$ cat src/rtl/i2c_pkg.sv
// Shared I2C definitions: FSM state encoding, bus constants,
// and helpers that map (state, quarter, bit) onto SCL/SDA drive.
package i2c_pkg;

  typedef enum logic [3:0] {
    ST_IDLE,
    ST_START,
    ST_ADDR,
    ST_ADDR_ACK,
    ST_WDATA,
    ST_WDATA_ACK,
    ST_RDATA,
    ST_RDATA_ACK,
    ST_STOP
  } state_t;

  localparam logic I2C_WRITE = 1'b0;
  localparam logic I2C_READ  = 1'b1;
  localparam logic I2C_ACK   = 1'b0;
  localparam logic I2C_NACK  = 1'b1;

  typedef struct packed {
    logic scl;
    logic sda;
    logic en;
  } drive_t;

  function automatic logic pick_bit(
    input logic [7:0] b,
    input logic [2:0] i,
    input logic       lsb
  );
    return lsb ? b[i] : b[3'd7 - i];
  endfunction

  // Pin levels for a given state/quarter; b is the data bit
  // shifted out in ADDR/WDATA.
  function automatic drive_t bus_drive(
    input state_t     s,
    input logic [1:0] q,
    input logic       b
  );
    drive_t d;
    d.scl = q[1];
    d.sda = 1'b1;
    d.en  = 1'b0;
    case (s)
      ST_IDLE: d.scl = 1'b1;
      ST_START: begin
        d.scl = (q != 2'd3);
        d.sda = ~q[1];
        d.en  = 1'b1;
      end
      ST_ADDR, ST_WDATA: begin
        d.sda = b;
        d.en  = 1'b1;
      end
      ST_RDATA_ACK: begin
        d.sda = I2C_NACK;
        d.en  = 1'b1;
      end
      ST_STOP: begin
        d.scl = (q != 2'd0);
        d.sda = (q == 2'd3);
        d.en  = 1'b1;
      end
      default: ;
    endcase
    return d;
  endfunction

endpackage

$ cat src/rtl/i2c_scl_gen.sv
// Quarter-period timebase: CLK_DIV divider plus 2-bit quarter index.
// Ports: clk, RESET, i_en (busy) -> q_tick (last cycle of quarter), quarter.
module i2c_scl_gen #(
  parameter int CLK_DIV = 5
) (
  input  logic       clk,
  input  logic       RESET,
  input  logic       i_en,
  output logic       q_tick,
  output logic [1:0] quarter
);

  localparam int W = (CLK_DIV > 1) ? $clog2(CLK_DIV) : 1;
  localparam logic [W-1:0] DIV_MAX = W'(CLK_DIV - 1);

  logic [W-1:0] r_div;
  logic [1:0]   r_q;

  assign q_tick  = i_en && (r_div == DIV_MAX);
  assign quarter = r_q;

  // Held at zero while idle so every START begins at q0, cycle 0.
  always_ff @(posedge clk) begin
    if (RESET || !i_en) begin
      r_div <= '0;
      r_q   <= 2'd0;
    end else if (q_tick) begin
      r_div <= '0;
      r_q   <= r_q + 2'd1;
    end else begin
      r_div <= r_div + 1'b1;
    end
  end

endmodule

$ cat src/rtl/i2c_master.sv
// Byte-oriented I2C master: START, addr+RW, ACK, one data byte, STOP.
// Ports: cmd_* host request, rd_data/done/ack_err result, scl/sda pins.
module i2c_master
  import i2c_pkg::*;
#(
  parameter int CLK_DIV   = 5,
  parameter bit LSB_FIRST = 1'b1
) (
  input  logic       clk,
  input  logic       RESET,
  input  logic       cmd_valid,
  output logic       cmd_ready,
  input  logic [6:0] cmd_addr,
  input  logic       cmd_rw,
  input  logic [7:0] cmd_wdata,
  output logic [7:0] rd_data,
  output logic       done,
  output logic       ack_err,
  output logic       scl_out,
  output logic       sda_out,
  output logic       sda_en,
  input  logic       sda_in
);

  state_t     r_state;
  state_t     w_nstate;
  logic [2:0] r_bit;
  logic [2:0] w_nbit;
  logic [2:0] w_rd_idx;
  logic [1:0] w_q;
  logic [1:0] w_nq;
  logic [7:0] r_abyte;
  logic [7:0] r_wdata;
  logic [7:0] r_rd_sh;
  logic [7:0] r_rd_data;
  logic       r_rw;
  logic       r_ack_err;
  logic       r_done;
  logic       r_ready;
  logic       r_scl;
  logic       r_sda;
  logic       r_en;
  logic       w_tick;
  logic       w_busy;
  logic       w_accept;
  logic       w_end;
  logic       w_sample;
  logic       w_nbitval;
  drive_t     w_drv;

  assign w_busy = (r_state != ST_IDLE);

  i2c_scl_gen #(
    .CLK_DIV(CLK_DIV)
  ) u_scl_gen (
    .clk    (clk),
    .RESET  (RESET),
    .i_en   (w_busy),
    .q_tick (w_tick),
    .quarter(w_q)
  );

  assign w_accept = cmd_valid && r_ready;
  assign w_end    = w_tick && (w_q == 2'd3);
  assign w_sample = w_tick && (w_q == 2'd2);
  assign w_nq     = w_q + {1'b0, w_tick};
  assign w_rd_idx = LSB_FIRST ? r_bit : 3'd7 - r_bit;

  always_comb begin
    w_nstate = r_state;
    w_nbit   = r_bit;
    case (r_state)
      ST_IDLE:
        if (w_accept) w_nstate = ST_START;
      ST_START:
        if (w_end) w_nstate = ST_ADDR;
      ST_ADDR:
        if (w_end) begin
          w_nbit = r_bit + 3'd1;
          if (r_bit == 3'd7) w_nstate = ST_ADDR_ACK;
        end
      ST_ADDR_ACK:
        if (w_end) begin
          if (r_ack_err)  w_nstate = ST_STOP;
          else if (r_rw)  w_nstate = ST_RDATA;
          else            w_nstate = ST_WDATA;
        end
      ST_WDATA:
        if (w_end) begin
          w_nbit = r_bit + 3'd1;
          if (r_bit == 3'd7) w_nstate = ST_WDATA_ACK;
        end
      ST_RDATA:
        if (w_end) begin
          w_nbit = r_bit + 3'd1;
          if (r_bit == 3'd7) w_nstate = ST_RDATA_ACK;
        end
      ST_WDATA_ACK, ST_RDATA_ACK:
        if (w_end) w_nstate = ST_STOP;
      ST_STOP:
        if (w_end) w_nstate = ST_IDLE;
      default: w_nstate = ST_IDLE;
    endcase
    // Pins are registered, so they are derived from next-cycle state.
    w_nbitval = pick_bit((w_nstate == ST_WDATA) ? r_wdata : r_abyte,
                         w_nbit, LSB_FIRST);
    w_drv = bus_drive(w_nstate, w_nq, w_nbitval);
  end

  always_ff @(posedge clk) begin
    if (RESET) begin
      r_state   <= ST_IDLE;
      r_bit     <= 3'd0;
      r_abyte   <= 8'h00;
      r_wdata   <= 8'h00;
      r_rw      <= I2C_WRITE;
      r_rd_sh   <= 8'h00;
      r_rd_data <= 8'h00;
      r_ack_err <= 1'b0;
      r_done    <= 1'b0;
      r_ready   <= 1'b1;
      r_scl     <= 1'b1;
      r_sda     <= 1'b1;
      r_en      <= 1'b0;
    end else begin
      r_state <= w_nstate;
      r_bit   <= w_nbit;
      r_done  <= (r_state == ST_STOP) && w_end;
      r_ready <= (w_nstate == ST_IDLE);
      r_scl   <= w_drv.scl;
      r_sda   <= w_drv.sda;
      r_en    <= w_drv.en;
      if (w_accept) begin
        r_abyte   <= {cmd_addr, cmd_rw};
        r_wdata   <= cmd_wdata;
        r_rw      <= cmd_rw;
        r_ack_err <= 1'b0;
      end
      if (w_sample) begin
        if ((r_state == ST_ADDR_ACK || r_state == ST_WDATA_ACK)
            && sda_in == I2C_NACK)
          r_ack_err <= 1'b1;
        if (r_state == ST_RDATA)
          r_rd_sh[w_rd_idx] <= sda_in;
      end
      if (r_state == ST_RDATA && w_end && r_bit == 3'd7)
        r_rd_data <= r_rd_sh;
    end
  end

  assign cmd_ready = r_ready;
  assign rd_data   = r_rd_data;
  assign done      = r_done;
  assign ack_err   = r_ack_err;
  assign scl_out   = r_scl;
  assign sda_out   = r_sda;
  assign sda_en    = r_en;

endmodule

$ cat config.mk
export PLATFORM = ihp-sg13g2
export DESIGN_NAME = i2c_master
export DESIGN_NICKNAME = d
export VERILOG_FILES = /design/src/rtl/i2c_pkg.sv /design/src/rtl/i2c_scl_gen.sv /design/src/rtl/i2c_master.sv
export SDC_FILE = /design/constraint.sdc
export NUM_CORES = 1
export LEC_CHECK = 0
export BUFFER_PORTS_ARGS = -buffer_cell sg13g2_buf_2
export CAP_MARGIN = 20
export CORE_UTILIZATION = 55
export DETAILED_ROUTE_END_ITERATION = 8
export PLACE_DENSITY = 0.78
export SLEW_MARGIN = 20
export SYNTH_ARGS = -nofsm -noshare
export SYNTH_HDL_FRONTEND = slang
export SYNTH_SLANG_ARGS = --single-unit
$ cat constraint.sdc
create_clock -name clk -period 1.6 [get_ports clk]
set_input_delay 0.32 -clock clk [delete_from_list [all_inputs] [get_ports clk]]
set_output_delay 0.32 -clock clk [all_outputs]
set_load 0.02 [all_outputs]
==> impl_summary.md, run 1 <==
Run status
The flow ran to the end, and the final reports show no timing, DRC or antenna violations.

Setup path
The most numerous cell type found on the critical path is nand3_1. Among all stages on the critical path, the largest delay is contributed by a221oi_1. The kind of end point of the critical path is a flop. The arrival time of data at the critical path endpoint is 1.60 ns. The stage delay of the slowest cell on the critical path is 0.23 ns. STA puts the critical path data required time at 1.73 ns. The largest fanout of any net on the critical path is 7.

The signal on the critical path passes through nand2b_2 > nor3_2 > buf_1 > mux2_1 > nand3_1 > o21ai_1 > a221oi_1 > nand3_1. The critical path is of the reg2reg type. The startpoint type of the worst setup path is a flop.

STA
For the pin with the worst max-slew slack, the measured transition is 0.270 ns. Setup repair after global routing left no endpoint under its margin. The final total negative setup slack is 0 ns.

The number of pins with negative max-slew slack in the final report was 0. The worst clock skew is 0.0104 ns. The tightest slew margin relative to the limit is 89.2%. After layout, the worst path uses about nine tenths of the clock period. The number of hold-slack violations in the final timing report is 0. The maximum achievable frequency is 0.682 GHz. Setup violations remaining at the end of the flow were counted as 0. For the finished layout, the period the worst path requires is between 1 and 1.5 ns.

The max-fanout violation count is 0.

Global route
The largest net degree at the start of global routing is 9. The via count of the first global-routing pass is 2770. The number of antenna violations at the first check in global routing came to 0. After global routing the overflow that remains totals 0. The global-route wire length before repair is 16.5 mm. The overall routing resource usage is about 8%.

Finish
The post-layout utilization of the core is 64.4%. The final layout contains 488 nets. Leaving out fill and tap cells, the most frequent cells in the layout are nand2_1 (68), dfrbpq_1 (50), tiehi (50), a21oi_1 (45).

The growth of design area from synthesis to finish is 14.0%. The summed area of non-filler cells in the final layout is 6320 µm². The number of diodes is 0. The commonest non-fill, non-tap cell in the layout is nand2_1.

The filler cell count in the final layout is 540. The proportion of layout cells with a drive suffix above 1 is 11.7%.

Floorplan
The core area is about 9800 µm². The number of cell rows is 26. The die is ~140 µm wide. The number of top-level pins is 34. The floorplan step defined a die boundary enclosing 18300 µm². The effective utilization at floorplan is a little under three fifths. From bottom edge to top edge, the die measures ~140 µm. The inserted tap cell count is 0.

Worst hold path
The type of the worst min-delay path is in2reg.

Clock network
TritonCTS built the clock tree. Clock tree synthesis inserted a total of 9 buffers. The number of levels the H-tree was split into is 3. The clock latency at the later pin of the worst-skew pair is 0.25 ns. The root buffer cell chosen for the clock tree is buf_4. The TritonCTS sink count is 50.

The number of buffers on the longest clock path is 2. Clock-pin slew was measured on the worst setup and hold paths at 0.06 ns. The number of buffers inserted for hold repair after clock tree synthesis is 0.

Pwr
The largest vdd supply drop is 8.26 mV. In this run the power density over the cells is roughly 380 nW/µm². The cell leakage power is ~240 nW.

Logic synthesis
The count of warnings emitted by yosys is 1. Sequential elements use 44.2% of the synthesized area. Yosys attributes the largest share of cell area to dfrbpq_1 (44%), nand2_1 (8.9%), a21oi_1 (7.4%). The number of distinct library cell variants in the gate-level netlist after synthesis is 38. The synthesized cell area is 5540 µm². The synthesized design spends more area on one cell type than any other, namely dfrbpq_1. The average instance in the mapped netlist occupies 15.5 µm². Synthesis produced 358 cells. The flip-flop and latch count after synthesis is 50. The fraction of synthesized cell area taken by the top area cell type is 44.2%.

Detailed routing
Detailed routing placed a total of 337 µm of wire on Metal4. After detailed routing, no signal wire sits above Metal4. The sum of routed wire segments on Metal2 is 5.52 mm. The detailed router's first-iteration violation count is 224. The detailed-routed wire length on Metal3 is around 4.3 mm. The DRC violation count after routing is 0. The first detailed-routing pass ran for 4 iterations. The detailed-route vias per instance is around 5.7.

After detailed routing, the average wire length per cell comes to 21.4 µm. The final wirelength is 10.1 mm. Once detail routing completed, the nets flagged for antenna violations numbered 0. The final route contains approximately 2700 vias.

Job
The max-capacitance violation count is 0.

Placement
Buffers placed on the I/O ports in this run total 33. After detailed placement, the total cell area comes to 6140 µm². The global placer's final weighted congestion is 0.476. Summed over all nets, the half-perimeter wirelength after detailed placement is about 8 mm.
kinds of logic (layout without fill, tap and decap cells):
group,Yosys count,in the layout,synth area share [%]
buf+inv,32,97,7.04
other cells,1,50,0.131
flops,50,50,44.2
simple gates,186,186,30.0
xor+xnor,5,5,1.31
compound gates,68,68,11.7
mux,16,16,5.60
final cells by class:
type / instances / area [µm²] / area share, %
repair buffers: 72 / 588 / 9.30
tie cells: 50 / 363 / 5.74
inverters: 10 / 59.9 / 0.947
flip-flops and latches: 50 / 2450 / 38.7
clock buffers: 9 / 131 / 2.07
clock inverters: 6 / 32.7 / 0.517
multi-input cells: 275 / 2700 / 42.7
flip-flops by register name, summed over array words and instances, names as in the netlist, 2 cells and up:
register and flops:
r_abyte 8, r_bit 3, r_rd_sh 8, r_state 4, r_wdata 8, rd_data 8, u_scl_gen.quarter 2, u_scl_gen.r_div 3
stage by stage:
| step | cells | hold slack [ns] | setup slack (ns) | power [mW] |
|---|---|---|---|---|
| 2_1_floorplan | 407 | 0.277 | 0.286 | 1.89 |
| 3_3_place_gp | 455 | 0.278 | 0.167 | 1.92 |
| 3_5_place_dp | 455 | 0.285 | 0.135 | 1.93 |
| 4_1_cts | 470 | 0.227 | 0.104 | 2.43 |
| 5_1_grt | 472 | 0.215 | 0.00258 | 2.51 |
| 6_report | 472 | 0.237 | 0.134 | 2.42 |
report_power, final:
part           internal (mW)  total [mW]  switching, mW
registers               1.73        1.75         0.0221
logic                 0.0639       0.159         0.0946
clock network          0.219       0.515          0.296
synthesized netlist by cell type:
cell type / number
nand2_1: 68
dfrbpq_1: 50
a21oi_1: 45
nor2_1: 28
mux2_1: 15
nor4_1: 14
o21ai_1: 13
buf_1: 12
and2_1: 10
inv_1: 9
nand2b_1: 9
nand3_1: 8
nor2b_1: 8
or2_1: 7
nor3_1: 6
a22oi_1: 5
nand4_1: 5
a221oi_1: 4
buf_2: 4
or3_1: 4
or4_1: 4
buf_16: 3
buf_8: 3
xor2_1: 3
and3_1: 2
and4_1: 2
nand3b_1: 2
nor2_2: 2
nor3_2: 2
nor4_2: 2
xnor2_1: 2
a21o_1: 1
and3_2: 1
inv_4: 1
mux4_1: 1
nand2b_2: 1
or2_2: 1
tiehi: 1
worst paths after layout:
| kind | start | endpoint | slack, ns | cells past startpoint |
|---|---|---|---|---|
| worst max register to register | u_scl_gen.r_div[1]$_SDFF_PP0_ | sda_out$_SDFF_PP1_ | 0.13 | 8 |
| worst min-delay path | cmd_addr[0] | r_abyte[1]$_SDFFE_PP0P_ | 0.24 | 3 |
| worst max-delay path | u_scl_gen.r_div[1]$_SDFF_PP0_ | sda_out$_SDFF_PP1_ | 0.13 | 8 |
| worst min register to register | rd_data[5]$_SDFFE_PP0P_ | rd_data[5]$_SDFFE_PP0P_ | 0.30 | 2 |
per-layer routing:
metal   GRT usage (%)  vias to the layer above
Metal5              0                        -
Metal4         0.0776                        0
Metal3           12.1                       60
Metal2           21.1                     1172
Metal1              -                     1456
critical path, delay by kind of cell (launching register included):
family / cells / cell delay [ns]
multiplexers: 1 / 0.22
flip-flops: 1 / 0.21
AND/OR/NAND/NOR: 4 / 0.51
buffers and inverters: 1 / 0.11
AO/OA/AOI/OAI: 2 / 0.29
what timing repair did:
action,4_1_cts,5_1_grt
gates resized for setup,0,1
setup buffers,0,2
setup endpoints to repair,0,1
No activity file was read; power rests on OpenSTA's default activity.
==> inputs of run 2 (changes only) <==
--- a/config.mk
+++ b/config.mk
@@ -9,8 +9,9 @@
 export CAP_MARGIN = 20
 export CORE_UTILIZATION = 55
 export DETAILED_ROUTE_END_ITERATION = 8
-export PLACE_DENSITY = 0.78
+export PLACE_DENSITY = 0.79
 export SLEW_MARGIN = 20
 export SYNTH_ARGS = -nofsm -noshare
 export SYNTH_HDL_FRONTEND = slang
+export SYNTH_HIERARCHICAL = 1
 export SYNTH_SLANG_ARGS = --single-unit
==> constraint.sdc (replaced) <==
create_clock -name clk -period 1.9 [get_ports clk]
set_input_delay 0.38 -clock clk [delete_from_list [all_inputs] [get_ports clk]]
set_output_delay 0.38 -clock clk [all_outputs]
set_load 0.02 [all_outputs]
==> impl_summary.md, run 2 <==
Setup path
The launch point of the worst reg-to-reg path is u_scl_gen/r_div[2]$_SDFF_PP0_. The slowest cell on the critical path is dfrbpq_2. The family with the most delay on the worst path is simple AND/OR/NAND/NOR gates. The largest fanout of any net on the critical path is 5. The arrival time of data at the critical path endpoint is 1.93 ns.

The cell that appears most often on the critical path is nand3_1. The signal on the critical path passes through nor2b_2 > and3_1 > nand3_1 > nor4_2 > buf_2 > buf_2 > mux2_1 > nand3b_1 > nand3_1 > a221oi_1 > nand4_1 > nand3_1. Together, buffers and inverters on the worst path number 2. The critical path in this run is classified as reg2reg. For this run, the slowest stage of the critical path takes roughly 0.21 ns.

At the worst endpoint, the required time is 2.01 ns. STA classifies the critical path endpoint as a flop. Tracing the worst setup path back leads to its startpoint at u_scl_gen/r_div[2]$_SDFF_PP0_.

STA classifies the critical path startpoint as a flop.

STA
Setup slack on the critical path of the routed design comes to roughly 0.082 ns. For the final routed database, the setup TNS stands at 0 ns. The number of pins with negative max-slew slack in the final report is 0. The worst path in the final design needs a cycle of 1.82 ns, including I/O delays and setup.

The max-fanout violation count is 0. The actual transition at the worst max-transition pin is roughly 0.27 ns. The worst hold slack across all endpoints is 0.295 ns. Derived from the worst setup path, the maximum achievable clock frequency is 0.550 GHz.

The number of endpoints failing setup at the final stage is 0. Setup repair after global routing could not meet its margin everywhere. The worst clock skew is approximately 0.0042 ns. The number of hold-slack violations in the final timing report came to 0. The final critical-path share of the clock period is 95.7%.

In this run the tightest slew margin relative to its limit is 89.1%.

Clock network
The clock latency at the later pin of the worst-skew pair is ~0.23 ns. The number of buffers on the longest clock path is 2. The TritonCTS sink count is 50. The number of levels the H-tree was split into is 3. Clock-pin slew was measured on the worst setup and hold paths at 0.05 ns. The number of buffers inserted for hold repair after clock tree synthesis is 0.

Clock tree synthesis inserted a total of 9 buffers. The cell chosen for the clock root is buf_4. TritonCTS built the clock tree.

Logic synthesis
In the synthesized netlist, the number of instances is around 320. Of the synthesized area, sequential elements account for between 40% and 50%. The average cell area after synthesis is ~16 µm². By area the synthesized netlist is led by dfrbpq_1 (49%), nand2_1 (8.7%), a21oi_1 (7.8%). The number of distinct library cell variants in the gate-level netlist after synthesis is 35. For this run, the leading register cell type out of synthesis is dfrbpq_1. The flip-flop and latch count after synthesis is 50. The fraction of synthesized cell area taken by the top area cell type is 48.8%. Summing every instance area after synthesis gives roughly 5000 µm². The Yosys step of the flow raised 4 warnings.

Ranked by instance count, the synthesized netlist is headed by nand2_1 (60), dfrbpq_1 (50), a21oi_1 (43). The cell accounting for the most synthesized area is dfrbpq_1. The most common cell in the synthesized netlist is nand2_1.

Pwr
Of the total power, the share spent switching nets is approximately 16%. In this run, flip-flops and latches consume ~73% of the power. The cell leakage power is 186 nW. Summed over all nets, the switching power comes to 0.319 mW. The cell-internal power is 1.69 mW.

The worst-case IR drop observed on VDD is 6.71 mV. The power per unit of standard cell area is 336 nW/µm². Of the total power, combinational logic draws 6.8%. The clock network burns between 20% and 30% of the power.

Finish
The filler cells instantiated in the layout total 434. Of the cells placed in the final design, the portion with a size suffix greater than 1 is 13.6%. The area growth from synthesis to layout is 19.4%.

The net total in the final layout is 457. The commonest non-fill, non-tap cell in the layout is nand2_1. The repair_antennas step left the layout with diodes totalling 0.

In the layout the commonest cells are nand2_1 (59), tiehi (50), dfrbpq_1 (47), a21oi_1 (43), buf_2 (39).

Floorplan
Across the placement rows, the number of tap cells is 0. The floorplan step defined a die boundary enclosing roughly 17000 µm². The number of top-level pins is 34. In this run the vertical extent of the chip is 130 µm. The initial utilization of the core area, before any placement, comes to around 58%. The number of cell rows is 24. From left edge to right edge, the die measures around 130 µm. The floorplan step defined a core boundary enclosing 8620 µm².

Global route
Entering global routing, the biggest net connects 9 pins. The total overflow left after global routing is 0. The via count of the first global-routing pass is 2505. The overall routing resource usage is 7.09%. The number of antenna violations at the first check in global routing is 0. The global-route wire length before repair is between 10 and 15 mm.

Placement
The half-perimeter wire length after placement is 6.72 mm. The global placer's final weighted congestion is approximately 0.50. Input and output buffers added on the ports amount to 33. Prior to clock tree synthesis, the placed netlist has a worst setup slack of -0.0471 ns.

Worst hold path
The type of the worst min-delay path is reg2reg. The worst min-delay path startpoint is rd_data[3]$_SDFFE_PP0P_.

Job
Across the run, the number of max-cap violations was 0.

Run status
The run finished with clean final reports.

Detailed routing
For this block, the routed nets add up to around 8.4 mm of wire. The average detailed-routed wire length per instance is roughly 19 µm. The first routing iteration left 150 violations.

After detailed routing, the number of remaining DRC violations is 0. The vias after detailed routing is approximately 2400. In the routed layout, each cell is associated on average with a via count of 5.36. The remaining antenna violation count after routing is 0. The pre-antenna-repair detailed-routing pass consisted of 4 iterations.
[run 2: worst min-delay path, delay by kind of cell (launching register included)]
family,cells,cell delay (ns)
compound gates,1,0.05
flops,1,0.18
simple gates,1,0.04
[run 2: area by class of cell]
class	count	area (µm²)	share of cell area, %
flip-flops and latches	50	2450	41.0
multi-input cells	234	2300	38.3
repair buffers	76	622	10.4
tie cells	50	363	6.06
clock buffers	9	131	2.18
inverters	16	87.1	1.45
clock inverters	6	32.7	0.546
[run 2: stage by stage]
stage	instance area [µm²]	instances	total power [mW]	util [%]
after floorplan	5360	370	1.57	-
after global placement	5750	421	1.61	66.7
after detailed placement	5750	421	1.62	66.7
after CTS	5940	439	2.03	68.9
after global routing	5990	441	2.09	69.4
final	5990	441	2.01	69.4
[run 2: routing by layer]
layer	share of wire [%]	track usage (%)	routed length (µm)
Metal3	44	11.1	3680
Metal2	54	17.7	4510
Metal5	0	0	0
Metal4	2.6	0.493	217
[run 2: power by group through the flow]
stage	Clock, mW	Combinational (mW)	Sequential (mW)
2_1_floorplan	0	0.0857	1.49
3_3_place_gp	0	0.128	1.49
3_5_place_dp	0	0.130	1.49
4_1_cts	0.429	0.131	1.47
5_1_grt	0.468	0.154	1.47
6_report	0.408	0.137	1.47
[run 2: final timing paths]
path / to / slack [ns] / cells after the start
setup / recovery: sda_out$_SDFF_PP1_ / 0.08 / 12
hold / removal: rd_data[3]$_SDFFE_PP0P_ / 0.29 / 2
setup reg to reg: sda_out$_SDFF_PP1_ / 0.08 / 12
hold reg to reg: rd_data[3]$_SDFFE_PP0P_ / 0.29 / 2
[run 2: repair_timing]
| item | 4_1_cts | 5_1_grt |
|---|---|---|
| setup buffers | 3 | 2 |
| gates resized for setup | 1 | 9 |
| pin swaps | 3 | 6 |
| endpoints found under the setup margin | 1 | 6 |
[run 2: cell families after synthesis]
kind of cell / Yosys count / synth area share [%]
other: 2 / 0.289
DFF: 50 / 48.8
AOI/OAI and AO/OA: 59 / 11.4
xor gates and xnor gates: 9 / 2.60
muxes: 10 / 4.81
and+or+nand+nor: 156 / 26.6
buffers and inverters: 36 / 5.46
==> inputs of run 3 (changes only) <==
==> constraint.sdc (replaced) <==
create_clock -name clk -period 1.75 [get_ports clk]
set_input_delay 0.35 -clock clk [delete_from_list [all_inputs] [get_ports clk]]
set_output_delay 0.35 -clock clk [all_outputs]
set_load 0.02 [all_outputs]
==> impl_summary.md, run 3 (synthesis results as in run 2) <==
Detailed routing
After detailed routing, the number of vias per cell comes to approximately 5.4. The average detailed-routed wire length per instance is slightly below 20 µm. For this run, design rule violations remaining after detail routing come to 0. The number of optimization iterations in the first detailed-route pass is 4. The count of nets left with antenna violations once routing finished came out at 0. For this block, the via count after detailed routing is 2470. The final wirelength is 8.79 mm. After the first detailed-routing iteration, the DRC count stood at between 150 and 200.

Setup path
In this run the register-to-register setup slack is slightly below 0.02 ns. The number of cells on the worst reg-to-reg path is 12. The critical path starts at r_state[0]$_SDFF_PP0_. The required arrival time at the worst endpoint is 1.87 ns. STA classifies the critical path endpoint as a flop.

The launch point of the worst reg-to-reg path is r_state[0]$_SDFF_PP0_. The worst setup path is of the reg2reg kind. STA classifies the critical path startpoint as a flop. The critical path capture point is sda_out$_SDFF_PP1_. Of all nets on the critical path, the largest fanout is 3. The arrival time of data at the critical path endpoint is 1.85 ns. In this run the critical register-to-register path is captured at sda_out$_SDFF_PP1_.

Clock network
The CTS tree is done. Clock tree synthesis inserted a total of 9 buffers. The TritonCTS sink count is 50. The H-tree was split into 3 levels. In this run the clock root is driven by a buf_4. Counting along the longest clock path gives a buffer depth of 2.

The clock-pin transition on the worst setup and hold timing paths is 0.05 ns. The clock reaches the later pin of the worst-skew pair after about 0.23 ns.

Floorplan
From left edge to right edge, the die measures 130 µm. The number of cell rows is 24. During tapcell insertion the tool placed 0 well taps. The y dimension of the die is around 130 µm. The effective utilization at floorplan is 58.2%. The area of the die is 17000 µm². The core region is 8620 µm².

For this design the top-level I/O count stands at 34.

Finish
The repair_antennas step left the layout with diodes totalling 0. The library cell used most frequently in the layout, excluding fill and tap cells, is nand2_1. Of the cells placed in the final design, the portion with a size suffix greater than 1 is about 14%. Measured on the finished design, the core utilization comes to 70.7%.

The filler cell count in the final layout is 433. The finished cells cover 6090 µm². Leaving out fill and tap cells, the most frequent cells in the layout are nand2_1 (58), tiehi (50), buf_1 (50), dfrbpq_1 (46), a21oi_1 (42).

The growth of design area from synthesis to finish is 21.5%. The net total in the final layout is between 400 and 500. The non-filler instance count after layout is around 450.

Placement
The half-perimeter wire length after placement is 7.03 mm. The congestion estimate from routability-driven global placement came to between 0.4 and 0.5. The total placed cells including tap cells is 428.

Timing analysis after detailed placement gives a worst setup slack of -0.0190 ns. Summing all placed instances gives a cell area of 5820 µm². Input and output buffers added on the ports amount to 33.

Run status
The run finished with clean final reports.

STA
The final total negative setup slack is 0 ns. The worst pin sits at a relative slew slack of 90.0%. The number of pins with negative max-slew slack in the final report was 0.

The worst path needs 1.73 ns of the cycle, external delays included. The max-fanout violation count came to 0. Based on the critical path, the design can be clocked at up to 0.578 GHz. At the pin with the least slew margin, the transition time is 0.251 ns. Setup violations remaining at the end of the flow were counted as 0.

Setup slack on the critical path of the routed design comes to about 0.020 ns. The number of hold-slack violations in the final timing report is 0. Hold is met by 0.284 ns. The worst clock skew is just under 0.006 ns. Setup repair after global routing could not meet its margin everywhere.

In the finished design, the share of the clock period the worst path needs comes to 98.9%.

Job
The max-capacitance violation count is 0.

Worst hold path
The type of the worst min-delay path is in2reg.

Pwr
In this run the power density over the cells is 361 nW/µm². The total power consumption of the routed design is 2.20 mW. The cell leakage power is ~180 nW. VDD sags by at most 7.27 mV.

Global route
The via count of the first global-routing pass came to roughly 2500. For this run, the total global-route usage over all layers was measured as 7.26%. The number of antenna violations at the first check in global routing is 0. The first global-routing pass estimated approximately 14 mm of wire. The remaining global-route overflow is 0.

The largest net degree at the start of global routing is 9.
==> run 3: changes by cell type in the layout (fill, tap and decap cells not counted) <==
cell	previous run	this run
buf_1	37	50
nor2_1	25	22
nor2_2	2	5
a21oi_1	43	42
a21oi_2	1	2
dfrbpq_1	47	46
dfrbpq_2	3	4
nand2_1	59	58
nand2_2	2	3
nor3_1	15	16
nor3_2	1	0
==> run 3: power by group <==
group	switching [mW]	total, mW	internal (mW)
clock	0.250	0.450	0.200
sequential	0.0127	1.59	1.58
combinational	0.0935	0.155	0.0613
==> run 3: final cells by class <==
cell class | instances | area, µm² | area share (%)
repair buffers | 89 | 717 | 11.8
tie cells | 50 | 363 | 5.95
clock buffers | 9 | 131 | 2.14
clock inverters | 6 | 32.7 | 0.536
multi-input cells | 234 | 2310 | 37.9
inverters | 16 | 87.1 | 1.43
flip-flops and latches | 50 | 2460 | 40.3
==> run 3: worst min-delay path by stage <==
stage | startpoint | cells past startpoint | to
5_1_grt | cmd_wdata[1] | 3 | r_wdata[1]$_SDFFE_PP0P_
3_5_place_dp | rd_data[0]$_SDFFE_PP0P_ | 2 | rd_data[0]$_SDFFE_PP0P_
3_3_place_gp | rd_data[2]$_SDFFE_PP0P_ | 2 | rd_data[2]$_SDFFE_PP0P_
6_report | cmd_wdata[2] | 3 | r_wdata[2]$_SDFFE_PP0P_
2_1_floorplan | r_wdata[2]$_SDFFE_PP0P_ | 2 | r_wdata[2]$_SDFFE_PP0P_
4_1_cts | cmd_wdata[2] | 3 | r_wdata[2]$_SDFFE_PP0P_
==> run 3: repair_timing <==
item / CTS / global route
endpoints found under the setup margin: 1 / 6
pin swaps: 2 / 10
hold buffers: 0 / 0
setup buffers: 1 / 11
gates resized for setup: 1 / 10
==> run 3: layer usage <==
| metal | wire length [µm] | up-vias | GRT usage [%] |
|---|---|---|---|
| Metal1 | - | 1336 | - |
| Metal2 | 4670 | 1059 | 19.0 |
| Metal3 | 3690 | 73 | 10.9 |
| Metal4 | 425 | 2 | 0.137 |
| Metal5 | 2 | - | 0 |
==> run 3: critical path, stage by stage, from the launching register on <==
cell      delay [ns]
dfrbpq_2        0.20
nor2_2          0.04
nand2_2         0.04
and3_1          0.14
nand3_1         0.11
nor4_2          0.22
nand2_2         0.09
xnor2_1         0.11
buf_2           0.12
mux4_1          0.23
a221oi_1        0.14
nand4_1         0.13
nand3_1         0.05
